## src/rtl/calc_pkg.sv

```systemverilog
// Shared encodings for the multi-cycle calc stage: opcodes, operand-source selects, FSM states.
package calc_pkg;

  localparam logic [3:0] OP_ADD = 4'd0;
  localparam logic [3:0] OP_SUB = 4'd1;
  localparam logic [3:0] OP_AND = 4'd2;
  localparam logic [3:0] OP_OR  = 4'd3;
  localparam logic [3:0] OP_XOR = 4'd4;
  localparam logic [3:0] OP_SLL = 4'd5;
  localparam logic [3:0] OP_SRL = 4'd6;
  localparam logic [3:0] OP_SLT = 4'd7;
  localparam logic [3:0] OP_MUL = 4'd8;

  localparam logic [1:0] SRCA_PC    = 2'd0;
  localparam logic [1:0] SRCA_CONST = 2'd1;
  localparam logic [1:0] SRCA_AQ    = 2'd2;
  localparam logic [1:0] SRCA_IMM   = 2'd3;

  localparam logic [1:0] SRCB_BQ    = 2'd0;
  localparam logic [1:0] SRCB_CONST = 2'd1;
  localparam logic [1:0] SRCB_IMM   = 2'd2;
  localparam logic [1:0] SRCB_ZERO  = 2'd3;

  typedef enum logic [1:0] {ST_IDLE, ST_EXEC, ST_MUL, ST_DONE} state_t;

endpackage

```

## src/rtl/seq_mul.sv

```systemverilog
// Unsigned shift-add multiplier, one partial product per cycle.
// done is high during the final step; product is the value that step produces.
module seq_mul #(
  parameter int WIDTH = 16
) (
  input  logic               clk,
  input  logic               reset,
  input  logic               start,
  input  logic [WIDTH-1:0]   mcand,
  input  logic [WIDTH-1:0]   mplier,
  output logic               done,
  output logic [2*WIDTH-1:0] product
);
  localparam int CW = $clog2(WIDTH) + 1;

  logic [2*WIDTH-1:0] mcand_q, acc, acc_next;
  logic [WIDTH-1:0]   mplier_q;
  logic [CW-1:0]      count;

  always_comb begin
    acc_next = acc;
    if (mplier_q[0]) acc_next = acc + mcand_q;
  end

  assign done    = (count == CW'(1));
  assign product = acc_next;

  always_ff @(posedge clk) begin
    if (reset) begin
      mcand_q  <= '0;
      mplier_q <= '0;
      acc      <= '0;
      count    <= '0;
    end else if (start) begin
      mcand_q  <= {{WIDTH{1'b0}}, mcand};
      mplier_q <= mplier;
      acc      <= '0;
      count    <= CW'(WIDTH);
    end else if (count != '0) begin
      acc      <= acc_next;
      mcand_q  <= mcand_q << 1;
      mplier_q <= mplier_q >> 1;
      count    <= count - 1'b1;
    end
  end

endmodule

```

## src/rtl/calc_stage_mc.sv

```systemverilog
// Multi-cycle execute stage: operand muxes, single-cycle ALU, iterative MUL,
// and an IDLE/EXEC/MUL/DONE controller with registered result and flags.
module calc_stage_mc
  import calc_pkg::*;
#(
  parameter int WIDTH   = 16,
  parameter int CONST_A = 2,
  parameter int CONST_B = 1,
  parameter int MUL_EN  = 1
) (
  input  logic             clk,
  input  logic             reset,
  input  logic             start,
  input  logic [WIDTH-1:0] a_in,
  input  logic [WIDTH-1:0] b_in,
  input  logic [WIDTH-1:0] pc_in,
  input  logic [WIDTH-1:0] imm_in,
  input  logic [1:0]       alu_src_a,
  input  logic [1:0]       alu_src_b,
  input  logic [3:0]       alu_op,
  input  logic             pc_src,
  output logic             busy,
  output logic             done,
  output logic [WIDTH-1:0] alu_out_q,
  output logic [WIDTH-1:0] b_q,
  output logic [WIDTH-1:0] alu_mux_out,
  output logic             zero,
  output logic             negative,
  output logic             carry
);
  localparam int SHW = $clog2(WIDTH);

  state_t             state;
  logic [WIDTH-1:0]   a_q, src_a, src_b, res, fin_res;
  logic               res_carry, fin_carry, is_mul, mul_go, mul_done;
  logic [2*WIDTH-1:0] mul_prod;

  assign is_mul = (MUL_EN != 0) && (alu_op == OP_MUL);
  assign mul_go = (state == ST_EXEC) && is_mul;

  always_comb begin
    case (alu_src_a)
      SRCA_PC:    src_a = pc_in;
      SRCA_CONST: src_a = WIDTH'(CONST_A);
      SRCA_AQ:    src_a = a_q;
      default:    src_a = imm_in;
    endcase
    case (alu_src_b)
      SRCB_BQ:    src_b = b_q;
      SRCB_CONST: src_b = WIDTH'(CONST_B);
      SRCB_IMM:   src_b = imm_in;
      default:    src_b = '0;
    endcase
  end

  // MUL and invalid opcodes both fall to the default: result 0, carry 0.
  always_comb begin
    res       = '0;
    res_carry = 1'b0;
    case (alu_op)
      OP_ADD: {res_carry, res} = {1'b0, src_a} + {1'b0, src_b};
      OP_SUB: {res_carry, res} = {1'b0, src_a} + {1'b0, ~src_b} + (WIDTH+1)'(1);
      OP_AND: res = src_a & src_b;
      OP_OR:  res = src_a | src_b;
      OP_XOR: res = src_a ^ src_b;
      OP_SLL: res = src_a << src_b[SHW-1:0];
      OP_SRL: res = src_a >> src_b[SHW-1:0];
      OP_SLT: res = {{(WIDTH-1){1'b0}}, ($signed(src_a) < $signed(src_b))};
      default: ;
    endcase
  end

  assign alu_mux_out = pc_src ? alu_out_q : res;

  assign fin_res   = (state == ST_MUL) ? mul_prod[WIDTH-1:0] : res;
  assign fin_carry = (state == ST_MUL) ? |mul_prod[2*WIDTH-1:WIDTH] : res_carry;

  seq_mul #(.WIDTH(WIDTH)) u_mul (
    .clk     (clk),
    .reset   (reset),
    .start   (mul_go),
    .mcand   (src_a),
    .mplier  (src_b),
    .done    (mul_done),
    .product (mul_prod)
  );

  always_ff @(posedge clk) begin
    if (reset) begin
      state     <= ST_IDLE;
      a_q       <= '0;
      b_q       <= '0;
      alu_out_q <= '0;
      zero      <= 1'b0;
      negative  <= 1'b0;
      carry     <= 1'b0;
      busy      <= 1'b0;
      done      <= 1'b0;
    end else begin
      done <= 1'b0;
      case (state)
        ST_IDLE: if (start) begin
          a_q   <= a_in;
          b_q   <= b_in;
          busy  <= 1'b1;
          state <= ST_EXEC;
        end
        ST_EXEC, ST_MUL: if ((state == ST_EXEC && !is_mul) || (state == ST_MUL && mul_done)) begin
          alu_out_q <= fin_res;
          zero      <= (fin_res == '0);
          negative  <= fin_res[WIDTH-1];
          carry     <= fin_carry;
          done      <= 1'b1;
          state     <= ST_DONE;
        end else if (state == ST_EXEC) begin
          state <= ST_MUL;
        end
        ST_DONE: begin
          busy  <= 1'b0;
          state <= ST_IDLE;
        end
        default: state <= ST_IDLE;
      endcase
    end
  end

endmodule
```

## config.mk

```make
export PLATFORM = ihp-sg13g2
export DESIGN_NAME = calc_stage_mc
export DESIGN_NICKNAME = d
export VERILOG_FILES = /design/src/rtl/calc_pkg.sv /design/src/rtl/seq_mul.sv /design/src/rtl/calc_stage_mc.sv
export SDC_FILE = /design/constraint.sdc
export NUM_CORES = 1
export LEC_CHECK = 0
export BUFFER_PORTS_ARGS = -buffer_cell sg13g2_buf_2
export CORE_MARGIN = 22
export CORE_UTILIZATION = 61
export CTS_BUF_LIST = sg13g2_buf_8
export CTS_CLUSTER_DIAMETER = 100
export DETAILED_ROUTE_END_ITERATION = 10
export PLACE_DENSITY = 0.88
export SETUP_SLACK_MARGIN = 0.3
export SLEW_MARGIN = 20
export SYNTH_ARGS = -nofsm -noshare
export SYNTH_HDL_FRONTEND = slang
export SYNTH_SLANG_ARGS = --single-unit
```

## constraint.sdc

```tcl
create_clock -name clk -period 3.3 [get_ports clk]
set_input_delay 0.165 -clock clk [delete_from_list [all_inputs] [get_ports clk]]
set_output_delay 0.165 -clock clk [all_outputs]
set_load 0.05 [all_outputs]
```

**Yosys cells after proc, flatten, opt, wreduce, memory -nomap -nowiden**

Cells that the tools add are included.

- Multiplexer cells: 21
- Magnitude comparators: 1
- Shift operators: 2
- Add/sub/neg operators: 5
- Equality and inequality tests: 18
- Bitwise logic cells: 5
- Reduce and logical (&&, ||, !) cells: 21

Operator list:

| operator | number |
|---|---|
| 16-bit case mux with 8 select lines | 1 |
| 16-bit two-way mux | 6 |
| 16-bit case mux with 3 select lines | 2 |
| 16-bit by 16-bit adder with 17-bit output | 2 |
| 32-bit adder | 1 |
| 32-bit two-way mux | 1 |
| 17-bit by 1-bit adder with 17-bit output (second input constant) | 1 |
| 16-bit bitwise AND | 1 |
| 4-bit by 3-bit == test with 1-bit output (second input constant) | 4 |
| 16-bit zero test | 1 |
| 16-bit less-than comparator | 1 |
| 16-bit NOT | 1 |
| 16-bit bitwise OR | 1 |
| 16-bit OR reduction | 1 |
| 16-bit by 4-bit << shifter with 16-bit output | 1 |
| 16-bit by 4-bit >> shifter with 16-bit output | 1 |
| 16-bit XOR | 1 |
| 5-bit two-way mux | 2 |
| 2-bit == test (second input constant) | 4 |
| 4-bit by 2-bit == test with 1-bit output (second input constant) | 2 |
| 2-bit AND reduction | 4 |
| 2-bit by 1-bit == test with 1-bit output (second input constant) | 3 |
| 2-bit zero test | 3 |
| 2-bit two-way mux | 3 |
| 17 further kinds | 25 |

- Input port bits: 76
- Bits in registers: 140
- Logic and storage cells: 88

**Logic depth before layout (Yosys ltp)**

Gate-level depths: netlist (run 1).

- Depth in word-level cells: 8
- Mapped depth: 25

**Hierarchy**

From an unflattened synthesis (run 1), not the netlist that was laid out.

- Cells, all modules: 2007
- Area total of the unflattened synthesis: 25335.9 sq um

Modules (own cells, without submodules):

| module | area an instance (sq um) | cells each | instances |
|---|---|---|---|
| calc_stage_mc | 13551.9 | 1103 | 1 |
| seq_mul | 11784.0 | 904 | 1 |

**Worst setup path after synthesis (run 1)**

OpenSTA, ideal clock, no wires.

- Path type: register -> output
- From: register b_q[1]
- To: output alu_mux_out[0]
- Cell stages (with the launch flop): 20
- Buffers on the path: 4
- Arrival time: 2.725 ns
- Setup slack: 0.410 ns
- Path through: dfrbpq_1 -> mux2_1 -> nand2b_1 -> buf_4 -> or2_1 -> buf_4 -> a221oi_1 -> nor4_1 -> nor4_1 -> nor4_1 -> nor4_2 -> nor3_2 -> o21ai_1 -> buf_4 -> a221oi_1 -> or2_1 -> buf_2 -> a21oi_1 -> o21ai_1 -> a22oi_1

- Longest elaborated chain between the ends: 4
- Elaborated cells between the ends (all ways): 6
- Classes of those cells: order compare: 1; shift: 2; mux: 3

Ends and longest elaborated chain:

| item | line | text |
|---|---|---|
| start: declaration | calc_stage_mc.sv:25 | `output logic [WIDTH-1:0] b_q,` |
| start signal: assignment | calc_stage_mc.sv:104 | `b_q <= b_in;` |
| 16-bit case mux with 3 select lines * | calc_stage_mc.sv:48 | `case (alu_src_b)` |
| 16-bit less-than comparator, or another cell as far along | calc_stage_mc.sv:68 | `OP_SLT: res = {{(WIDTH-1){1'b0}}, ($signed(src_a) < $signed(src_b))};` |
| 16-bit case mux with 8 select lines * | calc_stage_mc.sv:60 | `case (alu_op)` |
| 16-bit two-way mux * | calc_stage_mc.sv:73 | `assign alu_mux_out = pc_src ? alu_out_q : res;` |
| end: declaration | calc_stage_mc.sv:26 | `output logic [WIDTH-1:0] alu_mux_out,` |

Mark *: on every way between the ends. The rest lies on a longest branch, timed or not.

**Worst setup path in the final report (run 1)**

- From: register a_q[2]
- To: register zero

- Longest elaborated chain between the ends: 6
- Elaborated cells between the ends (all ways): 13
- Classes of those cells: add/sub: 3; order compare: 1; shift: 2; mux: 3; bitwise: 3; reduce/logical: 1

Ends and longest elaborated chain:

| item | line | text |
|---|---|---|
| start: declaration | calc_stage_mc.sv:34 | `logic [WIDTH-1:0] a_q, src_a, src_b, res, fin_res;` |
| start signal: assignment | calc_stage_mc.sv:103 | `a_q <= a_in;` |
| 16-bit case mux with 3 select lines * | calc_stage_mc.sv:42 | `case (alu_src_a)` |
| 16-bit by 16-bit adder with 17-bit output | calc_stage_mc.sv:62 | `OP_SUB: {res_carry, res} = {1'b0, src_a} + {1'b0, ~src_b} + (WIDTH+1)'(1);` |
| 17-bit by 1-bit adder with 17-bit output | calc_stage_mc.sv:62 |  |
| 16-bit case mux with 8 select lines * | calc_stage_mc.sv:60 |  |
| 16-bit two-way mux * | calc_stage_mc.sv:75 | `assign fin_res = (state == ST_MUL) ? mul_prod[WIDTH-1:0] : res;` |
| 16-bit zero test * | calc_stage_mc.sv:110 | `zero <= (fin_res == '0);` |
| end signal: assignment | calc_stage_mc.sv:110 |  |
| end: declaration | calc_stage_mc.sv:27 | `output logic zero,` |

Marked as above.
A chain may end at the register's enable or synchronous reset.

==> impl_metrics.yaml, run 1 <==
synthesis:
  syn_inst: 1925
  netlist.area_leader.share: 0.289
  synth.avg_cell_area_um2: 12.2
  ys_seq_area_frac: 0.289
  synth_area_leaders: "dfrbpq_1 29%, nand2_1 8.7%, nor2_1 7.9%"
  yosysWarnings: 1
  ys_types: 39
  ys_ff_latch: 139
  synth_top_area_cell: "dfrbpq_1"
  synth.cell_area_mm2: 0.0235
  synth-main-ff-cell: "dfrbpq_1"
floorplanning:
  ioPinCount: 129
  start_util: 0.622
  die_w_um: 240
  die_area_mm2: 0.0578
  die_h_um: 240
  tap_cells: 0
  core.rowCount: 51
  core_area_mm2: 0.0378
timing:
  setup_viol: 0
  rsz0062_at_grt: "true"
  period_needed_ns: 3.18
  timing.final.ws_setup_ns: 0.121
  max_freq_mhz: 315
  maxSlewHeadroom: 0.754
  fin_crit_sh: 0.963
  drv_fanout: 1
  finalClockSkew_ns: 0.0119
  slew_violations: 0
  tightest_slew_ns: 0.617
  fin_hold_ws_ns: 0.0255
  hold_viol: 0
critical_path:
  arrival_ns: 3.36
  startpoint_type: "flop"
  endpoint_kind: "flop"
  crit_required_ns: 3.48
  cp_max_fo: 4
  crit_type: "flop to flop"
finish:
  final_common_cell: "nand2_1"
  diodes: 0
  syn2layout_area_growth_pct: 15.8
  layout-drive-gt1-share: 0.117
  final_cell_mix: "279 x nand2_1, 251 x nor2_1, 229 x buf_1, 192 x a21oi_1, 160 x o21ai_1"
  fin_nets: 2331
run_status:
  violations: "fanout limit"
  status: "complete, but fails checks"
hold_path:
  hp-class: "primary input to flop"
power:
  total_leakage_power_nw: 812
  p_per_area_mw_per_mm2: 192
  peakVddDrop_mv: 3.90
run:
  drv_cap: 0
clocking:
  clkTransAtPathRegs_ns: 0.03
  clock_latency_ns: 0.31
  numCtsBuffers: 49
  cts.sinks: 139
  cts_max_level: 5
  cts_root_buffer: "buf_8"
  cts_tree: "built"
  clock_path_buffers: 3
drt:
  vias: 15000
  antenna_left: 0
  drc_errors: 0
  dr.pass1.iters: 5
  routed_via_density: 6.63
  finalWirelength_um: 60100
  drtIter0Drc: 1364
  wl_per_cell_um: 26.5
global_routing:
  first_global_vias: 13700
  grt.total_usage: 0.130
  grt_start_max_net_pins: 17
  grt_pass1_wl_um: 89700
  antenna_found_initial: 0
  overflow: 0
place:
  port_buffers: 128
  dp_hpwl_um: 45800
  globalplace.congestion: 0.604
  place_ws_ns: 0.0137
==> flip-flops by register name, summed over array words and instances (netlist names) <==
name / count
a_q: 16
alu_out_q: 16
b_q: 16
busy: 1
carry: 1
done: 1
state: 2
u_mul.acc: 32
u_mul.count: 5
u_mul.mcand_q: 32
u_mul.mplier_q: 16
zero: 1
==> worst max-delay path, cell delays in order (launching register included) <==
cell and delay [ns]:
dfrbpq_1 0.18, mux2_1 0.11, a22oi_1 0.20, buf_2 0.16
nor3_1 0.05, or3_1 0.21, nor3_2 0.11, or4_1 0.13
a221oi_1 0.08, buf_2 0.11, buf_2 0.08, o21ai_1 0.10
nand4_1 0.23, nand2_2 0.08, a21oi_2 0.08, xnor2_1 0.12
a221oi_1 0.24, buf_1 0.13, buf_1 0.08, buf_2 0.07
buf_2 0.07, buf_2 0.07, a21oi_2 0.06, or4_1 0.21
o21ai_1 0.09
==> cell usage after synthesis (all sizes together), types with 32 or more instances <==
cell and instances:
xnor2 77, nand2b 51, a21oi 205, inv 46, o21ai 160, nor2b 38
a221oi 32, a22oi 44, nand3 37, dfrbpq 139, nor3 45, and2 38
nor2 256, buf 248, mux2 71, nand2 282
==> cells by family (layout without fill, tap and decap cells) <==
| logic type | count (synthesis) | after routing | share of synthesized area |
|---|---|---|---|
| compound gates | 470 | 470 | 0.196 |
| other cells | 1 | 139 | 0.000308 |
| xor+xnor | 102 | 102 | 0.0629 |
| mux | 73 | 73 | 0.0579 |
| flops | 139 | 139 | 0.289 |
| simple gates | 846 | 846 | 0.296 |
| buf+inv | 294 | 495 | 0.0968 |
==> metal layers <==
layer | GRT usage | vias up | wire length, µm
Metal3 | 0.205 | 1152 | 26300
Metal2 | 0.313 | 6740 | 26700
Metal4 | 0.0127 | 53 | 6650
Metal5 | 0.00168 | - | 494
Metal1 | - | 7064 | -
==> report_power, final <==
group / total [mW] / switching (mW) / internal [mW]
sequential: 2.40 / 0.0354 / 2.37
combinational: 1.14 / 0.737 / 0.403
clock: 1.69 / 0.593 / 1.10
==> layout make-up <==
class | count | area (µm²)
Clock buffer | 49 | 1160
Timing Repair Buffer | 389 | 3250
Multi-Input combinational cell | 1491 | 14700
Sequential cell | 139 | 6820
Clock inverter | 11 | 59.9
Tie cell | 139 | 1010
Fill cell | 1795 | 10600
Inverter | 46 | 254
==> what timing repair did <==
item | 4_1_cts | 5_1_grt
pin swaps | 25 | 51
gates resized for setup | 36 | 44
hold buffers | 0 | 2
setup endpoints to repair | 10 | 13
setup buffers | 40 | 42
hold endpoints to repair | 0 | 2
==> per-stage QoR <==
stage               TNS, ns  cell area [µm²]  total power [mW]   util  cells
floorplan                 0            24600              3.16      -   2063
detailed placement        0            25000              3.45  0.660   2120
global route        -0.0731            27300              5.41  0.721   2264
CTS                       0            26700              5.16  0.706   2220
finish                    0            27300              5.23  0.721   2264
global placement          0            25000              3.42  0.660   2120
==> path summary, 6_finish.rpt <==
check                                          start                   end  slack (ns)  depth (start not counted)
worst max-delay path             a_q[2]$_SDFFE_PP0P_     zero$_SDFFE_PP0P_        0.12                         24
worst min-delay path                         b_in[7]   b_q[7]$_SDFFE_PP0P_        0.03                          3
worst max register to register   a_q[2]$_SDFFE_PP0P_     zero$_SDFFE_PP0P_        0.12                         24
worst min register to register  a_q[12]$_SDFFE_PP0P_  a_q[12]$_SDFFE_PP0P_        0.30                          2
Note: power is estimated with default switching activity, not from simulation.
==> run 2: changes to the inputs <==
--- a/config.mk
+++ b/config.mk
@@ -6,12 +6,11 @@
 export NUM_CORES = 1
 export LEC_CHECK = 0
 export BUFFER_PORTS_ARGS = -buffer_cell sg13g2_buf_2
-export CORE_MARGIN = 22
-export CORE_UTILIZATION = 61
+export CORE_UTILIZATION = 45
 export CTS_BUF_LIST = sg13g2_buf_8
 export CTS_CLUSTER_DIAMETER = 100
 export DETAILED_ROUTE_END_ITERATION = 10
-export PLACE_DENSITY = 0.88
+export PLACE_DENSITY = 0.69
 export SETUP_SLACK_MARGIN = 0.3
 export SLEW_MARGIN = 20
 export SYNTH_ARGS = -nofsm -noshare
==> run 2 against run 1 <==
  * Clock-buffer cell count unchanged
  * Global-route usage down 2.2 points
  * Die area up 20%
  * Register-to-register slack better by 0.06 ns
  * Sequential share of layout area down 0.066 points
  * The run still ends with fanout limit unresolved
  * Critical path type unchanged
  * Clock power about the same
  * First-iteration DRC count down 32%
  * Worst setup slack better by 0.059 ns
  * Largest cell class unchanged
  * Hold slack about the same
==> impl_metrics.yaml, run 2 (synthesized netlist as in run 1, its figures left out) <==
critical_path:
  endpoint_kind: "flop"
  cp_max_fo: 5
  cp_slowest_cell: "a221oi_1"
  arrival_ns: 3.30
  crit_type: "flop to flop"
  cpMostUsedCell: "buf_1"
  rr_worst_depth: 25
  worst_r2r_endpoint: "zero$_SDFFE_PP0P_"
  critPathMaxStageDelay_ns: 0.22
  startpoint_type: "flop"
  r2r_setup_slack_ns: 0.18
  r2r-start: "a_q[1]$_SDFFE_PP0P_"
  crit_required_ns: 3.48
run_status:
  violations: "fanout limit"
  status: "complete, but fails checks"
power:
  total_leakage_power_nw: 1650
  p_per_area_mw_per_mm2: 192
  peakVddDrop_mv: 6.88
hold_path:
  hold_end: "a_q[0]$_SDFFE_PP0P_"
  hold_depth: 3
  hp-class: "primary input to flop"
  holdCritStartpoint: "a_in[0]"
timing:
  maxSlewHeadroom: 0.842
  fin_setup_tns_ns: 0
  drv_fanout: 1
  hold_viol: 0
  setup_viol: 0
  max_freq_mhz: 320
  finalClockSkew_ns: 0.00818
  period_needed_ns: 3.12
  tightest_slew_ns: 0.395
  slew_violations: 0
  fin_crit_sh: 0.946
  rsz0062_at_grt: "true"
floorplanning:
  die_w_um: 264
  die_h_um: 264
  die_area_mm2: 0.0696
  tap_cells: 0
  core_area_mm2: 0.0518
  start_util: 0.454
  ioPinCount: 129
  core.rowCount: 60
place:
  globalplace.congestion: 0.600
  dp_hpwl_um: 45900
  place_inst: 2126
  port_buffers: 128
drt:
  routed_via_density: 6.21
  antenna_left: 0
  wl_per_cell_um: 25.7
  dr.pass1.iters: 5
  finalWirelength_um: 58500
  drc_errors: 0
  drtIter0Drc: 921
  vias: 14100
clocking:
  clock_latency_ns: 0.31
  cts_root_buffer: "buf_8"
  clock_path_buffers: 3
  cts_max_level: 5
  clkTransAtPathRegs_ns: 0.03
  cts.sinks: 139
  numCtsBuffers: 49
  cts_tree: "built"
global_routing:
  first_global_vias: 13700
  grt_pass1_wl_um: 89700
  grt_start_max_net_pins: 17
  grt.total_usage: 0.108
  overflow: 0
  antenna_found_initial: 0
finish:
  layout-drive-gt1-share: 0.120
  final_cell_mix: "276 x nand2_1, 251 x nor2_1, 231 x buf_1, 195 x a21oi_1, 160 x o21ai_1"
  largest_registers: "u_mul.acc: 32 flops, u_mul.mcand_q: 32 flops"
  fin_nets: 2338
  diodes: 0
  syn2layout_area_growth_pct: 16.1
  final_cells: 2271
  final_common_cell: "nand2_1"
run:
  drv_cap: 0
==> run 2: cell types whose count changed in the layout (fill, tap and decap cells not counted), moves of 3 or more <==
| cell | before | now |
|---|---|---|
| a21oi_2 | 13 | 10 |
| a21oi_1 | 192 | 195 |
| nand2_1 | 279 | 276 |
| nand2_2 | 3 | 6 |
| buf_2 | 148 | 154 |
==> run 2: timing repair <==
item | CTS | global route
gates resized for setup | 36 | 55
setup buffers | 42 | 43
pin swaps | 26 | 58
cloned | 0 | 0
setup endpoints to repair | 10 | 13
endpoints found under the hold margin | 0 | 0
hold buffers | 0 | 0
==> run 2: routing by layer <==
metal / vias to the layer above / global-route usage / wire length (µm)
Metal3: 623 / 0.176 / 26300
Metal1: 7083 / - / -
Metal4: 40 / 0.00706 / 3870
Metal2: 6352 / 0.256 / 28100
Metal5: - / 0 / 162
==> run 2: metrics by stage <==
step / worst slack (ns) / hold WS [ns] / total power, mW / area (µm²) / util
2_1_floorplan: 0.410 / 0.271 / 3.16 / 24600 / -
3_3_place_gp: 0.0229 / 0.283 / 3.45 / 25000 / 0.483
3_5_place_dp: -0.0471 / 0.287 / 3.46 / 25000 / 0.483
4_1_cts: 0.300 / 0.00164 / 5.19 / 26800 / 0.516
5_1_grt: 0.0159 / 0.00228 / 5.45 / 27300 / 0.528
6_report: 0.180 / 0.0258 / 5.25 / 27300 / 0.528
==> run 2: how the worst max path moves through the flow <==
stage	slack [ns]	end	startpoint	cells after the start
final	0.18	zero$_SDFFE_PP0P_	a_q[1]$_SDFFE_PP0P_	25
after global routing	0.02	alu_mux_out[0]	a_q[3]$_SDFFE_PP0P_	20
after CTS	0.30	alu_mux_out[14]	a_q[1]$_SDFFE_PP0P_	19
after detailed placement	-0.05	zero$_SDFFE_PP0P_	alu_src_a[0]	21
after global placement	0.02	zero$_SDFFE_PP0P_	alu_src_a[0]	21
after floorplan	0.41	alu_mux_out[0]	b_q[1]$_SDFFE_PP0P_	19
==> run 2: report_power, final <==
group / total [mW] / internal (mW) / switching (mW)
logic: 1.14 / 0.409 / 0.727
clock network: 1.71 / 1.10 / 0.611
registers: 2.40 / 2.37 / 0.0359
total: 5.25 / 3.87 / 1.37
==> run 2: layout make-up <==
cell class / instances / area [µm²]
fillers: 3073 / 24500
multi-input cells: 1491 / 14700
flip-flops and latches: 139 / 6820
repair buffers: 396 / 3310
clock buffers: 49 / 1160
tie cells: 139 / 1010
inverters: 46 / 258
clock inverters: 11 / 59.9
==> run 2: worst max-delay path: cells and delay by family, from the launching register on <==
kind / cells / cell delay (ns)
simple gates: 7 / 0.98
compound gates: 5 / 0.74
buf+inv: 10 / 0.67
mux: 2 / 0.28
flops: 1 / 0.18
xor+xnor: 1 / 0.12
